==> src/rtl/alarm_sequencer.sv <==
`default_nettype none
// ============================================================================
// Module  : alarm_sequencer
// Purpose : Alarm clock ring/snooze/timeout sequencer driven by a 1 Hz tick.
// Rev     : 1.0  initial release
// ============================================================================
module alarm_sequencer #(
  parameter int RING_SEC   = 60,
  parameter int SNOOZE_SEC = 300,
  parameter int MAX_SNOOZE = 3
) (
  input  logic                              clk,
  input  logic                              rstn,
  input  logic                              tick_sec,
  input  logic                              bud_en,
  input  logic [3:0]                        hourdec_now,
  input  logic [3:0]                        hourone_now,
  input  logic [3:0]                        mindec_now,
  input  logic [3:0]                        minone_now,
  input  logic [3:0]                        hourdec_bud,
  input  logic [3:0]                        hourone_bud,
  input  logic [3:0]                        mindec_bud,
  input  logic [3:0]                        minone_bud,
  input  logic                              stop_i,
  input  logic                              snooze_i,
  output logic                              bud_on,
  output logic [1:0]                        state_o,
  output logic [$clog2(MAX_SNOOZE+1)-1:0]   snooze_cnt_o,
  output logic                              missed_o
);

  localparam int CNT_MAX = (RING_SEC > SNOOZE_SEC) ? RING_SEC : SNOOZE_SEC;
  localparam int CNT_W   = (CNT_MAX > 1) ? $clog2(CNT_MAX) : 1;
  localparam int SN_W    = $clog2(MAX_SNOOZE + 1);

  localparam logic [CNT_W-1:0] RING_LAST   = CNT_W'(RING_SEC - 1);
  localparam logic [CNT_W-1:0] SNOOZE_LAST = CNT_W'(SNOOZE_SEC - 1);
  localparam logic [SN_W-1:0]  SN_LIMIT    = SN_W'(MAX_SNOOZE);

  typedef enum logic [1:0] {
    IDLE    = 2'd0,
    ARMED   = 2'd1,
    RINGING = 2'd2,
    SNOOZE  = 2'd3
  } state_t;

  state_t           state;
  logic [CNT_W-1:0] sec_cnt;
  logic             match;
  logic             match_d;
  logic             match_rise;

  assign match      = ({hourdec_now, hourone_now, mindec_now, minone_now} ==
                       {hourdec_bud, hourone_bud, mindec_bud, minone_bud});
  assign match_rise = match & ~match_d;
  assign state_o    = state;

  // match_d resets high so a time already equal to the alarm at release is not an edge
  always_ff @(posedge clk or negedge rstn) begin
    if (!rstn) begin
      state        <= IDLE;
      bud_on       <= 1'b0;
      missed_o     <= 1'b0;
      snooze_cnt_o <= '0;
      sec_cnt      <= '0;
      match_d      <= 1'b1;
    end else begin
      match_d  <= match;
      missed_o <= 1'b0;
      if (!bud_en) begin
        state        <= IDLE;
        bud_on       <= 1'b0;
        sec_cnt      <= '0;
        snooze_cnt_o <= '0;
      end else begin
        case (state)
          IDLE: begin
            state <= ARMED;
          end
          ARMED: begin
            if (match_rise) begin
              state        <= RINGING;
              bud_on       <= 1'b1;
              sec_cnt      <= '0;
              snooze_cnt_o <= '0;
            end
          end
          RINGING: begin
            if (stop_i) begin
              state        <= ARMED;
              bud_on       <= 1'b0;
              sec_cnt      <= '0;
              snooze_cnt_o <= '0;
            end else if (tick_sec && (sec_cnt == RING_LAST)) begin
              state        <= ARMED;
              bud_on       <= 1'b0;
              missed_o     <= 1'b1;
              sec_cnt      <= '0;
              snooze_cnt_o <= '0;
            end else if (snooze_i && (snooze_cnt_o < SN_LIMIT)) begin
              state        <= SNOOZE;
              bud_on       <= 1'b0;
              sec_cnt      <= '0;
              snooze_cnt_o <= snooze_cnt_o + 1'b1;
            end else if (tick_sec) begin
              sec_cnt <= sec_cnt + 1'b1;
            end
          end
          SNOOZE: begin
            if (stop_i) begin
              state        <= ARMED;
              sec_cnt      <= '0;
              snooze_cnt_o <= '0;
            end else if (tick_sec && (sec_cnt == SNOOZE_LAST)) begin
              state   <= RINGING;
              bud_on  <= 1'b1;
              sec_cnt <= '0;
            end else if (tick_sec) begin
              sec_cnt <= sec_cnt + 1'b1;
            end
          end
          default: begin
            state <= IDLE;
          end
        endcase
      end
    end
  end

endmodule
`default_nettype wire

==> config.mk <==
export PLATFORM = ihp-sg13g2
export DESIGN_NAME = alarm_sequencer
export DESIGN_NICKNAME = d
export VERILOG_FILES = /design/src/rtl/alarm_sequencer.sv
export SDC_FILE = /design/constraint.sdc
export NUM_CORES = 1
export LEC_CHECK = 0
export ABC_CLOCK_PERIOD_IN_PS = 1440
export BUFFER_PORTS_ARGS = -buffer_cell sg13g2_buf_2
export CAP_MARGIN = 20
export CORE_ASPECT_RATIO = 1.25
export CORE_MARGIN = 20
export CORE_UTILIZATION = 40
export CTS_BUF_LIST = sg13g2_buf_4
export DETAILED_ROUTE_END_ITERATION = 8
export HOLD_SLACK_MARGIN = 0.05
export PLACE_DENSITY = 0.66
export SETUP_SLACK_MARGIN = 0.02
export SLEW_MARGIN = 15
export SYNTH_ARGS = -nofsm -noshare
export SYNTH_HDL_FRONTEND = slang
export SYNTH_SLANG_ARGS = --single-unit
==> constraint.sdc <==
create_clock -name clk -period 1.44 [get_ports clk]
set_input_delay 0.072 -clock clk [delete_from_list [all_inputs] [get_ports clk]]
set_output_delay 0.072 -clock clk [all_outputs]
set_load 0.02 [all_outputs]
==> ihp-sg13g2_excerpts/config.mk <==
# Excerpt of ihp-sg13g2/config.mk
# A value set with ?= is a default, which the design's own settings replace.
export DONT_USE_CELLS += \
sg13g2_lgcp_1 \
sg13g2_sighold \
sg13g2_slgcp_1 \
sg13g2_dfrbp_2
export MIN_ROUTING_LAYER    ?= Metal2
export MAX_ROUTING_LAYER    ?= Metal5
==> ihp-sg13g2_excerpts/tech.lef <==
# Excerpt of ihp-sg13g2/lef/sg13g2_tech.lef
LAYER Metal2
  TYPE ROUTING ;
  DIRECTION VERTICAL ;
  PITCH 0.48 ;
  WIDTH 0.20 ;
END Metal2
LAYER Metal3
  TYPE ROUTING ;
  DIRECTION HORIZONTAL ;
  PITCH 0.42 ;
  WIDTH 0.20 ;
END Metal3
LAYER Metal4
  TYPE ROUTING ;
  DIRECTION VERTICAL ;
  PITCH 0.48 ;
  WIDTH 0.20 ;
END Metal4
LAYER Metal5
  TYPE ROUTING ;
  DIRECTION HORIZONTAL ;
  PITCH 0.42 ;
  WIDTH 0.20 ;
END Metal5
# Excerpt of ihp-sg13g2/lef/sg13g2_stdcell.lef
SITE CoreSite
  CLASS CORE ;
  SIZE 0.48 BY 3.78 ;
END CoreSite
==> ihp-sg13g2_excerpts/setRC.tcl <==
# Excerpt of ihp-sg13g2/setRC.tcl
# Resistance in kohm and capacitance in pF, per um of wire. Final timing uses extracted values instead.
set_layer_rc -layer Metal2 -resistance 2.53519E-03 -capacitance 1.69121E-04
set_layer_rc -layer Metal3 -resistance 1.54329E-03 -capacitance 1.82832E-04
set_layer_rc -layer Metal4 -resistance 6.31424E-04 -capacitance 1.66454E-04
set_layer_rc -layer Metal5 -resistance 6.84051E-04 -capacitance 8.57431E-05
set_wire_rc -signal -resistance 2.07259E-03 -capacitance 1.73072E-04
set_wire_rc -clock -resistance 2.48603E-03 -capacitance 1.44812E-04
==> ihp-sg13g2_excerpts/cells.lib <==
/* Excerpt of the cell library that the flow read, with its values unchanged. Cells: for some kinds
   of gate, the type with the most total area after synthesis of the first run. It also covers part
   of the worst setup path after layout of the first run. Delay tables are given for some arcs of
   that path, cut to the rows and columns near its slews and loads. Further tables are examples,
   with their first few index points only. Other cells, attributes and tables are omitted. */
/* ihp-sg13g2/lib/sg13g2_stdcell_typ_1p20V_25C.lib */
library (sg13g2_stdcell_typ_1p20V_25C) {
  delay_model : table_lookup;
  capacitive_load_unit (1,pf);
  leakage_power_unit : "1pW";
  time_unit : "1ns";
  voltage_unit : "1V";
  nom_temperature : 25;
  nom_voltage : 1.2;
  operating_conditions (sg13g2_stdcell_typ_1p20V_25C) {
    process : 1;
    temperature : 25;
    voltage : 1.2;
  }
  lu_table_template (TIMING_DELAY_7x7ds1) {
    variable_1 : input_net_transition;
    variable_2 : total_output_net_capacitance;
  }
  power_lut_template (passive_POWER_7x1ds1) {
    variable_1 : input_transition_time;
  }
  cell (sg13g2_a21oi_1) {
    area : 9.072;
    cell_leakage_power : 114.477;
    pin (Y) {
      direction : "output";
      function : "!((A1*A2)+B1)";
      max_capacitance : 0.3;
      timing () {
        related_pin : "A1";
        timing_sense : negative_unate;
        timing_type : combinational;
        cell_rise (TIMING_DELAY_7x7ds1) {
          index_1 ("0.0966, 0.174, 0.3294");
          index_2 ("0.001, 0.0234, 0.039");
          values ( \
            "0.0726478, 0.211162, 0.301619", \
            "0.0867366, 0.238452, 0.33006", \
            "0.104241, 0.286579, 0.384197" \
          );
        }
      }
    }
    pin (A1) {
      direction : "input";
      capacitance : 0.00301392;
    }
    pin (A2) {
      direction : "input";
      capacitance : 0.00304949;
    }
    pin (B1) {
      direction : "input";
      capacitance : 0.00287829;
    }
  }
  cell (sg13g2_dfrbpq_1) {
    area : 48.9888;
    cell_leakage_power : 510.516;
    pin (Q) {
      direction : "output";
      function : "IQ";
      max_capacitance : 0.3;
      timing () {
        related_pin : "CLK";
        timing_sense : non_unate;
        timing_type : rising_edge;
        cell_rise (TIMING_DELAY_7x7ds1) {
          index_1 ("0.0186, 0.0966");
          index_2 ("0.001, 0.0234, 0.039");
          values ( \
            "0.156312, 0.221556, 0.264872", \
            "0.193883, 0.259702, 0.303134" \
          );
        }
      }
    }
    pin (CLK) {
      direction : "input";
      capacitance : 0.00276968;
      internal_power () {
        rise_power (passive_POWER_7x1ds1) {
          index_1 ("0.0186, 0.0966, 0.174");
          values ( \
            "0.0110468, 0.0106605, 0.0106869" \
          );
        }
      }
    }
    pin (D) {
      direction : "input";
      capacitance : 0.00141962;
    }
    pin (RESET_B) {
      direction : "input";
      capacitance : 0.00508666;
    }
    ff (IQ,IQN) {
      clear : "RESET_B'";
      clocked_on : "CLK";
      next_state : "D";
    }
  }
  cell (sg13g2_nand2_1) {
    area : 7.2576;
    cell_leakage_power : 81.2456;
    pin (Y) {
      direction : "output";
      function : "!(A*B)";
      max_capacitance : 0.3;
    }
    pin (A) {
      direction : "input";
      capacitance : 0.00288593;
    }
    pin (B) {
      direction : "input";
      capacitance : 0.00297812;
    }
  }
  cell (sg13g2_nand3b_1) {
    area : 12.7008;
    pin (Y) {
      direction : "output";
      function : "!(!A_N*B*C)";
      max_capacitance : 0.3;
      timing () {
        related_pin : "B";
        timing_sense : negative_unate;
        timing_type : combinational;
        cell_fall (TIMING_DELAY_7x7ds1) {
          index_1 ("0.0966, 0.174");
          index_2 ("0.001, 0.0234");
          values ( \
            "0.0810279, 0.225939", \
            "0.0980159, 0.25704" \
          );
        }
      }
    }
    pin (A_N) {
      direction : "input";
      capacitance : 0.00222256;
    }
    pin (B) {
      direction : "input";
      capacitance : 0.00297309;
    }
    pin (C) {
      direction : "input";
      capacitance : 0.00298984;
    }
  }
  cell (sg13g2_nor2_1) {
    area : 7.2576;
    pin (Y) {
      direction : "output";
      function : "!(A+B)";
      max_capacitance : 0.3;
      timing () {
        related_pin : "B";
        timing_sense : negative_unate;
        timing_type : combinational;
        cell_rise (TIMING_DELAY_7x7ds1) {
          index_1 ("0.0186, 0.0966, 0.174");
          index_2 ("0.001, 0.0234");
          values ( \
            "0.0354437, 0.167884", \
            "0.0583183, 0.203188", \
            "0.0706742, 0.236449" \
          );
        }
      }
    }
    pin (A) {
      direction : "input";
      capacitance : 0.00304068;
    }
    pin (B) {
      direction : "input";
      capacitance : 0.00291906;
    }
  }
  cell (sg13g2_o21ai_1) {
    area : 9.072;
    cell_leakage_power : 126.64;
    pin (Y) {
      direction : "output";
      function : "!((A1+A2)*B1)";
      max_capacitance : 0.3;
      timing () {
        related_pin : "A2";
        timing_sense : negative_unate;
        timing_type : combinational;
        cell_rise (TIMING_DELAY_7x7ds1) {
          index_1 ("0.0186, 0.0966");
          index_2 ("0.001, 0.0234");
          values ( \
            "0.0584838, 0.216364", \
            "0.0878974, 0.251992" \
          );
        }
      }
    }
    pin (A1) {
      direction : "input";
      capacitance : 0.00337155;
    }
    pin (A2) {
      direction : "input";
      capacitance : 0.0033406;
    }
    pin (B1) {
      direction : "input";
      capacitance : 0.00320963;
    }
  }
  cell (sg13g2_xnor2_1) {
    area : 14.5152;
    cell_leakage_power : 194.767;
    pin (Y) {
      direction : "output";
      function : "!(A^B)";
      max_capacitance : 0.3;
    }
    pin (A) {
      direction : "input";
      capacitance : 0.00562179;
    }
    pin (B) {
      direction : "input";
      capacitance : 0.00508831;
    }
  }
}
### The excerpt's cells in the synthesized netlist of the first run

Instances and area
* dfrbpq_1: count 16, area 783.8 µm²
* xnor2_1: count 17, area 246.8 µm²
* nand2_1: count 18, area 130.6 µm²
* o21ai_1: count 14, area 127.0 µm²
* a21oi_1: count 11, area 99.8 µm²
* nand3b_1: count 5, area 63.5 µm²
* nor2_1: count 5, area 36.3 µm²
* types not in the excerpt (19): count 52, area 518.8 µm²
* all cells: count 138, area 2006.7 µm²

### Cell delays on the worst setup path of the routed design of the first run

Extracted parasitics: loads include the wires, and delays are computed at the effective capacitance, not at the whole load.

* kind: register to register
* clock arrival at the launching flip-flop: 0.1812 ns

Arcs
* dfrbpq_1: arc CLK to Q, edge in and out rise to rise, input wire delay 0.0000 ns, input slew 0.0332 ns, fanout 6, load 0.0312 pF, cell delay 0.2501 ns, arrival at the output 0.4312 ns
* nand2b_1: arc B to Y, edge in and out rise to fall, input wire delay 0.0007 ns, input slew 0.1323 ns, fanout 3, load 0.0118 pF, cell delay 0.1228 ns, arrival at the output 0.5547 ns
* nor2_1: arc B to Y, edge in and out fall to rise, input wire delay 0.0000 ns, input slew 0.0897 ns, fanout 3, load 0.0120 pF, cell delay 0.1267 ns, arrival at the output 0.6815 ns
* nand3b_1: arc B to Y, edge in and out rise to fall, input wire delay 0.0001 ns, input slew 0.1214 ns, fanout 5, load 0.0218 pF, cell delay 0.2255 ns, arrival at the output 0.9071 ns
* a21oi_1: arc A1 to Y, edge in and out fall to rise, input wire delay 0.0001 ns, input slew 0.2065 ns, fanout 3, load 0.0127 pF, cell delay 0.1732 ns, arrival at the output 1.0803 ns
* a21oi_1: arc A1 to Y, edge in and out rise to fall, input wire delay 0.0002 ns, input slew 0.1367 ns, fanout 1, load 0.0069 pF, cell delay 0.1088 ns, arrival at the output 1.1893 ns
* o21ai_1: arc A2 to Y, edge in and out fall to rise, input wire delay 0.0001 ns, input slew 0.0760 ns, fanout 1, load 0.0044 pF, cell delay 0.1046 ns, arrival at the output 1.2939 ns

* data arrival time: 1.2940 ns
* required time: 1.4894 ns
* slack: 0.1954 ns

==> impl_metrics.csv, run 1 <==
group,metric,value,unit
timing,holdWs,0.0797,ns
clocking,cts_num_sinks,16,
routing,vias_per_cell,5.73,
die,core_area,4750,um2
pwr,switchingPower,141,uW
die,tap_cells,0,
pwr,fin_total_pwr,912,uW
clocking,clk_pin_slew,0.04,ns
routing,finalWirelength,4630,um
clocking,clockBufferDepth,2,
global_routing,grt_pass1_wl,7340,um
pwr,power_frac_seq,65.6,%
routing,drt_first_pass_iters,4,
die,die_w,103,um
final_layout,diodes,0,
pwr,swShare,15.4,%
synthesis,syn_avg_cell_area,14.5,um2
min_path,hp-start,"tick_sec",
critical_path,r2r_start,"state_o[1]$_DFFE_PN0P_",
final_layout,stdcell_area,2540,um2
clocking,clk_latency,0.18,ns
pwr,leakage,0.152,uW
pwr,power_report.internal_total,771,uW
clocking,tritoncts,"done",
pwr,power.density,358,nW/um2
synthesis,ys.warnings.count,1,
min_path,hold_path_class,"in2reg",
timing,period_share,86.4,%
routing,drc,0,
routing,metal4_length,71,um
place,place_congestion,0.618,
synthesis,netlist_instances,138,
timing,clock_skew,0.00361,ns
routing,num_vias,1111,
die,die_h,119,um
timing,finalSetupViolCount,0,
die,initial_core_util,42.2,%
synthesis,ys_seq_area_share,39.1,%
synthesis,syn_nets,176,
timing,fanout_violations,0,
global_routing,antenna_found_initial,0,
timing,worst_pin_slew,0.267,ns
critical_path,crit_path_end_kind,"flop",
clocking,h-tree-depth,2,
status,status,"finished, final reports clean",
global_routing,grt_max_degree,9,
place,placed_cell_area,2430,um2
routing,route.metal3.wl,2220,um
critical_path,critPathArrivalTime,1.29,ns
flow_run,cap_violations,0,
routing,metal2_length,2330,um
die,dieArea,12300,um2
timing,fin_crit,1.24,ns
synthesis,ys_ff_latch,16,
timing,slew_headroom,89.3,%
timing,rsz0062_at_grt,"no",
die,num_io_pins,44,
critical_path,crit_type,"reg2reg",
routing,wl_per_cell,23.8,um
synthesis,synth_cell_types,26,
final_layout,syn2layout_area_growth,26.8,%
timing,finalHoldViolCount,0,
pwr,ir_drop,0.00311,V
final_layout,final_cell_mix,"buf_2, nand2_1, xnor2_1",
final_layout,final_common_cell,"buf_2",
place,dp_hpwl,3870,um
global_routing,grt_pass1_vias,1204,
critical_path,worstSetupStartpointType,"flop",
timing,clock.fmax,0.803,GHz
pwr,p_comb_share,9.5,%
final_layout,nets,234,
place,io_buffers,43,
critical_path,cp_max_fo,6,
global_routing,gr-usage-all-layers,5.59,%
clocking,cts-root-buf,"buf_4",
timing,slew_viol_final,0,
clocking,cts_inserted_buffers,5,
synthesis,syn-cell-area,2010,um2
routing,drt_iter0_drc,51,
die,row_count,20,
critical_path,critPathRequiredTime,1.49,ns
timing,tns,0,ns
critical_path,critPathLaunch,"state_o[1]$_DFFE_PN0P_",
global_routing,globalRoute.totalOverflow,0,
final_layout,drive_above_1_share,27.8,%
pwr,clkPwrFrac,24.9,%
routing,ant_nets,0,
==> power by group through the flow <==
stage,Clock [uW],Sequential [uW],Combinational [uW]
final,227,598,86.2
after global routing,249,598,94.5
after CTS,234,598,86.4
after detailed placement,0,605,84.4
after global placement,0,605,80.3
after floorplan,0,605,31.0
==> layer usage <==
| metal | GRT usage [%] | vias to the layer above | part of all wire, % |
|---|---|---|---|
| Metal5 | 0 | - | 0 |
| Metal4 | 0 | 0 | 1.5 |
| Metal3 | 9.60 | 15 | 48 |
| Metal2 | 13.2 | 489 | 50 |
| Metal1 | - | 607 | - |
==> worst max-delay path, stage by stage (launching register included) <==
cell and delay [ns]:
dfrbpq_1 0.25, nand2b_1 0.12, nor2_1 0.13, nand3b_1 0.23, a21oi_1 0.17, a21oi_1 0.11
o21ai_1 0.10
==> synth_stat cells (all sizes together) <==
master	count	share of area [%]
a21o	1	0.63
a21oi	12	5.7
a221oi	2	1.4
a22oi	2	1.1
and2	4	1.8
and3	2	1.3
buf	1	0.36
dfrbpq	16	39
inv	9	2.4
nand2	18	6.5
nand2b	3	1.4
nand3	3	1.4
nand3b	5	3.2
nand4	5	2.7
nor2	5	1.8
nor2b	3	1.4
nor3	5	2.3
nor4	4	3.3
o21ai	14	6.3
or2	5	2.4
or3	1	0.63
or4	1	0.81
xnor2	17	12
==> final timing paths <==
kind,end,slack (ns),depth (start not counted)
setup / recovery,sec_cnt[4]$_DFFE_PN0P_,0.20,6
hold / removal,sec_cnt[0]$_DFFE_PN0P_,0.08,3
setup reg to reg,sec_cnt[4]$_DFFE_PN0P_,0.20,6
hold reg to reg,bud_on$_DFFE_PN0P_,0.31,2
max in group asynchronous,sec_cnt[5]$_DFFE_PN0P_,1.11,2
min in group asynchronous,state_o[0]$_DFFE_PN0P_,0.29,2
==> timing repair <==
item | in CTS | in global routing
hold buffers | 1 | 0
hold endpoints to repair | 1 | 0
resized for setup | 0 | 0
setup endpoints to repair | 0 | 2
setup buffers | 0 | 2
==> flip-flops by register name (all words and copies together), names as in the netlist <==
signal and flops:
sec_cnt 9, match_d 1, snooze_cnt_o 2, missed_o 1
bud_on 1, state_o 2
==> stage by stage <==
stage	setup WS [ns]	instances	util, %
finish	0.195	194	53.5
global route	0.0618	194	53.5
CTS	0.100	192	53.1
detailed placement	0.118	186	51.2
global placement	0.128	186	51.2
floorplan	0.243	138	-
==> final cells by class <==
type	instances	area [um2]
Fill cell	265	2210
Multi-Input combinational cell	112	1170
Sequential cell	16	784
Timing Repair Buffer	52	472
Clock buffer	5	72.6
Inverter	9	49.0
==> kinds of logic after synthesis <==
kind of cell / share of synthesized area, %
xor+xnor: 12.3
compound gates: 15.2
simple gates: 30.7
flops: 39.1
buf+inv: 2.80
Power figures use the tool's default switching activity.
==> run 2, diff against run 1 <==
- BUFFER_PORTS_ARGS: -buffer_cell sg13g2_buf_2 -> not set
- DONT_BUFFER_PORTS: not set -> 1
- PLACE_DENSITY: 0.66 -> not set
==> run 2 against run 1 <==
  * First-iteration DRC count decreased by 2.0%
  * Critical path depth unchanged
  * Combinational power is 40% lower
  * Clock power about the same
  * Clock skew is essentially flat
  * Fmax is 4.1% higher
  * Worst hold slack lost 0.0042 ns
  * Sequential power about the same
  * Flip-flop and latch count unchanged
  * Highest routed layer unchanged
==> impl_metrics.csv, run 2 (synthesized netlist as in run 1, its figures left out) <==
group,metric,value,unit
status,status,"finished, final reports clean",
final_layout,largest_register,"sec_cnt",
timing,tns,0,ns
min_path,hold_path_class,"in2reg",
min_path,hold_path_depth,3,
critical_path,cp_max_fo,4,
pwr,switchingPower,130,uW
routing,vias_per_cell,6.56,
critical_path,crit_path_end_kind,"flop",
timing,fanout_violations,0,
timing,clock.fmax,0.836,GHz
timing,setup_ws,0.244,ns
routing,drc,0,
clocking,cts.repair.resized,0,
die,die_w,103,um
routing,ant_nets,0,
die,row_count,20,
critical_path,crit_type,"reg2reg",
critical_path,worstSetupStartpointType,"flop",
clocking,tritoncts,"done",
timing,slew_viol_final,0,
final_layout,final_cell_mix,"nand2_1, xnor2_1, dfrbpq_1",
die,core_area,4750,um2
clocking,postCtsHoldBufs,3,
global_routing,antenna_found_initial,0,
final_layout,stdcell_area,2190,um2
routing,wl_per_cell,29.2,um
pwr,clkPwrFrac,26.1,%
pwr,power_report.internal_total,749,uW
timing,fin_crit,1.20,ns
clocking,h-tree-depth,2,
critical_path,critPathRequiredTime,1.51,ns
routing,drt_iter0_drc,50,
final_layout,diodes,0,
critical_path,critPathArrivalTime,1.27,ns
place,dp_slack,0.210,ns
place,io_buffers,0,
timing,clock_skew,0.00334,ns
timing,rsz0062_at_grt,"no",
routing,finalWirelength,4500,um
pwr,swShare,14.8,%
flow_run,cap_violations,0,
global_routing,globalRoute.totalOverflow,0,
final_layout,syn2layout_area_growth,8.95,%
clocking,cts_num_sinks,16,
clocking,cts_inserted_buffers,5,
pwr,power_frac_seq,68.0,%
global_routing,grt_max_degree,17,
pwr,p_comb_share,5.8,%
place,dp_hpwl,3620,um
die,die_h,119,um
routing,drt_first_pass_iters,4,
timing,worst_pin_slew,0.306,ns
clocking,clk_pin_slew,0.04,ns
final_layout,fillers,297,
timing,period_share,83.0,%
critical_path,rrSetupSlack,0.24,ns
global_routing,grt_pass1_wl,7130,um
final_layout,final_common_cell,"nand2_1",
clocking,post-cts-setup-buffers,0,
timing,finalHoldViolCount,0,
pwr,power.density,402,nW/um2
die,num_io_pins,44,
routing,num_vias,1011,
final_layout,drive_above_1_share,6.49,%
place,placed_cell_area,2050,um2
critical_path,r2r_cells,6,
global_routing,grt_pass1_vias,1019,
clocking,cts-root-buf,"buf_4",
die,tap_cells,0,
final_layout,nets,194,
die,dieArea,12300,um2
die,initial_core_util,42.2,%
pwr,ir_drop,0.00215,V
pwr,leakage,0.167,uW
clocking,clockBufferDepth,2,
critical_path,regToRegEndpoint,"sec_cnt[8]$_DFFE_PN0P_",
final_layout,largest_reg_flops,9,
min_path,holdPathEnd,"sec_cnt[0]$_DFFE_PN0P_",
critical_path,r2r_start,"sec_cnt[1]$_DFFE_PN0P_",
place,place_congestion,0.614,
timing,finalSetupViolCount,0,
min_path,hp-start,"tick_sec",
global_routing,gr-usage-all-layers,5.52,%
timing,slew_headroom,87.8,%
clocking,clk_latency,0.19,ns
run 2: cell count changes in the layout (fill, tap and decap cells not counted):
cell / change
buf_1: +2
buf_2: -43
buf_4: -1
dlygate4sd3_1: +2
run 2: critical path, cell delays in order, from the launching register on:
cell and delay (ns):
dfrbpq_1 0.21, nand3_1 0.18, nor2_1 0.18, nand4_1 0.16, or2_1 0.13, a221oi_1 0.12, a21o_1 0.10
run 2: stage by stage:
stage | utilization, % | total power (uW) | std cells | hold slack [ns]
2_1_floorplan | - | 636 | 138 | 0.154
3_3_place_gp | 43.1 | 642 | 144 | 0.167
3_5_place_dp | 43.1 | 644 | 144 | 0.162
4_1_cts | 45.7 | 883 | 152 | 0.0755
5_1_grt | 46.0 | 909 | 154 | 0.0697
6_report | 46.0 | 879 | 154 | 0.0755
run 2: power by group through the flow:
stage / Combinational (uW) / Sequential (uW) / Clock, uW
CTS: 50.6 / 598 / 235
global route: 57.6 / 598 / 254
finish: 51.4 / 598 / 230
detailed placement: 39.0 / 605 / 0
floorplan: 31.0 / 605 / 0
global placement: 36.9 / 605 / 0
run 2: worst max-delay path by stage:
stage                           startpoint                     end  slack, ns  depth (start not counted)
floorplan           sec_cnt[1]$_DFFE_PN0P_      bud_on$_DFFE_PN0P_       0.24                          6
global placement            hourone_now[1]  sec_cnt[5]$_DFFE_PN0P_       0.24                          7
detailed placement          hourdec_now[1]  sec_cnt[5]$_DFFE_PN0P_       0.21                          7
CTS                 sec_cnt[1]$_DFFE_PN0P_  sec_cnt[8]$_DFFE_PN0P_       0.23                          6
global route        state_o[1]$_DFFE_PN0P_  sec_cnt[4]$_DFFE_PN0P_       0.07                          6
finish              sec_cnt[1]$_DFFE_PN0P_  sec_cnt[8]$_DFFE_PN0P_       0.24                          6
run 2: metal layers:
metal   part of all wire (%)  global-route usage (%)  wire, um  vias to the layer above
Metal5                     0                       0         0                        -
Metal4                   2.2                       0        98                        0
Metal3                    50                    9.10      2230                       23
Metal2                    48                    13.6      2170                      458
Metal1                     -                       -         -                      530
run 2: cell type report:
cell class	count	area, um2	area share, %
inverters	9	49.0	2.24
clock buffers	5	72.6	3.32
multi-input cells	112	1170	53.4
repair buffers	12	114	5.23
flip-flops and latches	16	784	35.9
==> run 3, diff against run 2 <==
- ABC_CLOCK_PERIOD_IN_PS: 1440 -> 1100
- clock period: 1.44 -> 1.1 ns (I/O delays scaled with it)
==> run 3 against run 2 <==
  * The run now ends with negative setup slack unresolved
  * Highest routed layer unchanged
  * Combinational power increased by 41%
  * Clock skew is 0.0020 ns higher
  * Largest power group unchanged
  * Fmax up 3.9%
  * Flip-flop and latch count did not move
  * Register-to-register slack got worse by 0.29 ns
  * Non-clock buffer count is 24 higher
  * Wire length grew 2.5%
  * Critical path type unchanged
  * Critical path depth rose by 1
  * Sequential power is 31% higher
  * Global-route usage shrank 0.12 points
==> impl_metrics.csv, run 3 (synthesized netlist as in run 1, its figures left out) <==
group,metric,value,unit
global_routing,gr-usage-all-layers,5.40,%
critical_path,slowest_stage,"dfrbpq_2",
timing,slew_viol_final,0,
final_layout,nets,218,
die,core_area,4750,um2
die,die_h,119,um
clocking,clk_latency,0.19,ns
final_layout,fillers,284,
critical_path,rrSetupSlack,-0.05,ns
routing,wl_per_cell,25.5,um
clocking,h-tree-depth,2,
critical_path,cp_num_buf_inv,1,
routing,vias_per_cell,6.10,
final_layout,final_common_cell,"buf_1",
routing,finalWirelength,4610,um
final_layout,syn2layout_area_growth,21.4,%
clocking,clk_pin_slew,0.04,ns
pwr,ir_drop,0.00217,V
timing,slew_headroom,90.4,%
place,dp_hpwl,3600,um
critical_path,critPathRequiredTime,1.17,ns
die,dieArea,12300,um2
timing,fin_crit,1.15,ns
min_path,hold_path_class,"in2reg",
critical_path,worstSetupStartpointType,"flop",
clocking,clockBufferDepth,2,
final_layout,largest_reg_flops,9,
timing,finalSetupViolCount,6,
routing,num_vias,1105,
final_layout,stdcell_count,181,
die,num_io_pins,44,
clocking,cts-root-buf,"buf_4",
global_routing,globalRoute.totalOverflow,0,
timing,clock.fmax,0.869,GHz
die,initial_core_util,42.2,%
critical_path,crit_path_end_kind,"flop",
die,tap_cells,0,
timing,rsz0062_at_grt,"yes",
global_routing,grt_pass1_wl,7220,um
timing,finalHoldViolCount,0,
die,row_count,20,
timing,clock_skew,0.00531,ns
status,violations,"negative setup slack",
timing,worst_pin_slew,0.241,ns
die,die_w,103,um
place,dpl.cell_count,163,
global_routing,grt_max_degree,17,
place,io_buffers,0,
routing,ant_nets,0,
final_layout,largest_register,"sec_cnt",
critical_path,crit_type,"reg2reg",
timing,period_share,105,%
routing,drt_iter0_drc,77,
flow_run,cap_violations,0,
critical_path,path_cells,"nand3_1 -> buf_2 -> nor4_2 -> nand3b_1 -> a22oi_1 -> o21ai_1 -> a21oi_1",
place,dp_slack,-0.000385,ns
pwr,power.density,483,nW/um2
critical_path,cp_max_fo,5,
status,status,"finished, violations left",
critical_path,cpLargestDelayFamily,"simple AND/OR/NAND/NOR gates",
timing,fanout_violations,0,
critical_path,critPathArrivalTime,1.22,ns
critical_path,slowest_delay,0.19,ns
clocking,cts_inserted_buffers,5,
final_layout,diodes,0,
final_layout,drive_above_1_share,15.5,%
routing,drc,0,
pwr,leakage,0.155,uW
clocking,cts_num_sinks,16,
final_layout,final_cell_mix,"buf_1, xnor2_1, nand2_1",
clocking,tritoncts,"done",
timing,setup_ws,-0.0505,ns
timing,holdWs,0.0698,ns
place,place_congestion,0.640,
global_routing,antenna_found_initial,0,
routing,drt_first_pass_iters,4,
global_routing,grt_pass1_vias,1144,
[run 3: cell count changes in the layout (fill, tap and decap cells not counted), sizes merged]
| cell | before | now |
|---|---|---|
| inv | 9 | 12 |
| buf | 14 | 38 |
[run 3: layer usage]
layer | track usage [%] | up-vias | wire [um]
Metal5 | 0 | - | 0
Metal4 | 0 | 0 | 84
Metal2 | 13.6 | 505 | 2370
Metal1 | - | 582 | -
Metal3 | 8.69 | 18 | 2160
[run 3: cell type report]
type	instances	area, um2	share of cell area (%)
inverters	9	49.0	2.01
multi-input cells	112	1210	49.6
clock buffers	5	72.6	2.98
flip-flops and latches	16	789	32.4
repair buffers	36	301	12.4
clock inverters	3	16.3	0.670
[run 3: timing repair]
action,in CTS,in global routing
resized for setup,2,12
pin swaps,4,7
gates cloned,0,0
endpoints found under the setup margin,4,11
hold buffers,3,0
setup buffers,2,3
hold endpoints to repair,19,0
[run 3: worst register-to-register path: cells and delay by family, from the launching register on]
kind / cells / stage delay (ns)
AOI/OAI and AO/OA: 3 / 0.34
buffers and inverters: 1 / 0.10
DFF: 1 / 0.19
and+or+nand+nor: 3 / 0.41
[run 3: final timing paths]
check	from	cells after the start	end
worst max-delay path	sec_cnt[1]$_DFFE_PN0P_	7	snooze_cnt_o[1]$_DFFE_PN0P_
worst min-delay path	snooze_i	3	snooze_cnt_o[1]$_DFFE_PN0P_
worst max register to register	sec_cnt[1]$_DFFE_PN0P_	7	snooze_cnt_o[1]$_DFFE_PN0P_
worst min register to register	sec_cnt[8]$_DFFE_PN0P_	1	sec_cnt[8]$_DFFE_PN0P_
max in group asynchronous	rstn	3	sec_cnt[4]$_DFFE_PN0P_
min in group asynchronous	rstn	1	sec_cnt[8]$_DFFE_PN0P_
[run 3: power breakdown]
group | total (uW) | internal (uW) | switching (uW)
clock | 322 | 175 | 147
sequential | 782 | 781 | 1.05
combinational | 72.4 | 35.5 | 36.8
total | 1180 | 991 | 185
[run 3: metrics by stage]
| stage | util (%) | total power, uW | setup TNS, ns | instance area [um2] |
|---|---|---|---|---|
| 2_1_floorplan | - | 833 | -0.0339 | 2010 |
| 3_3_place_gp | 46.2 | 843 | 0 | 2200 |
| 3_5_place_dp | 46.2 | 845 | -0.000385 | 2200 |
| 4_1_cts | 49.7 | 1170 | 0 | 2360 |
| 5_1_grt | 51.3 | 1210 | -0.663 | 2440 |
| 6_report | 51.3 | 1180 | -0.154 | 2440 |
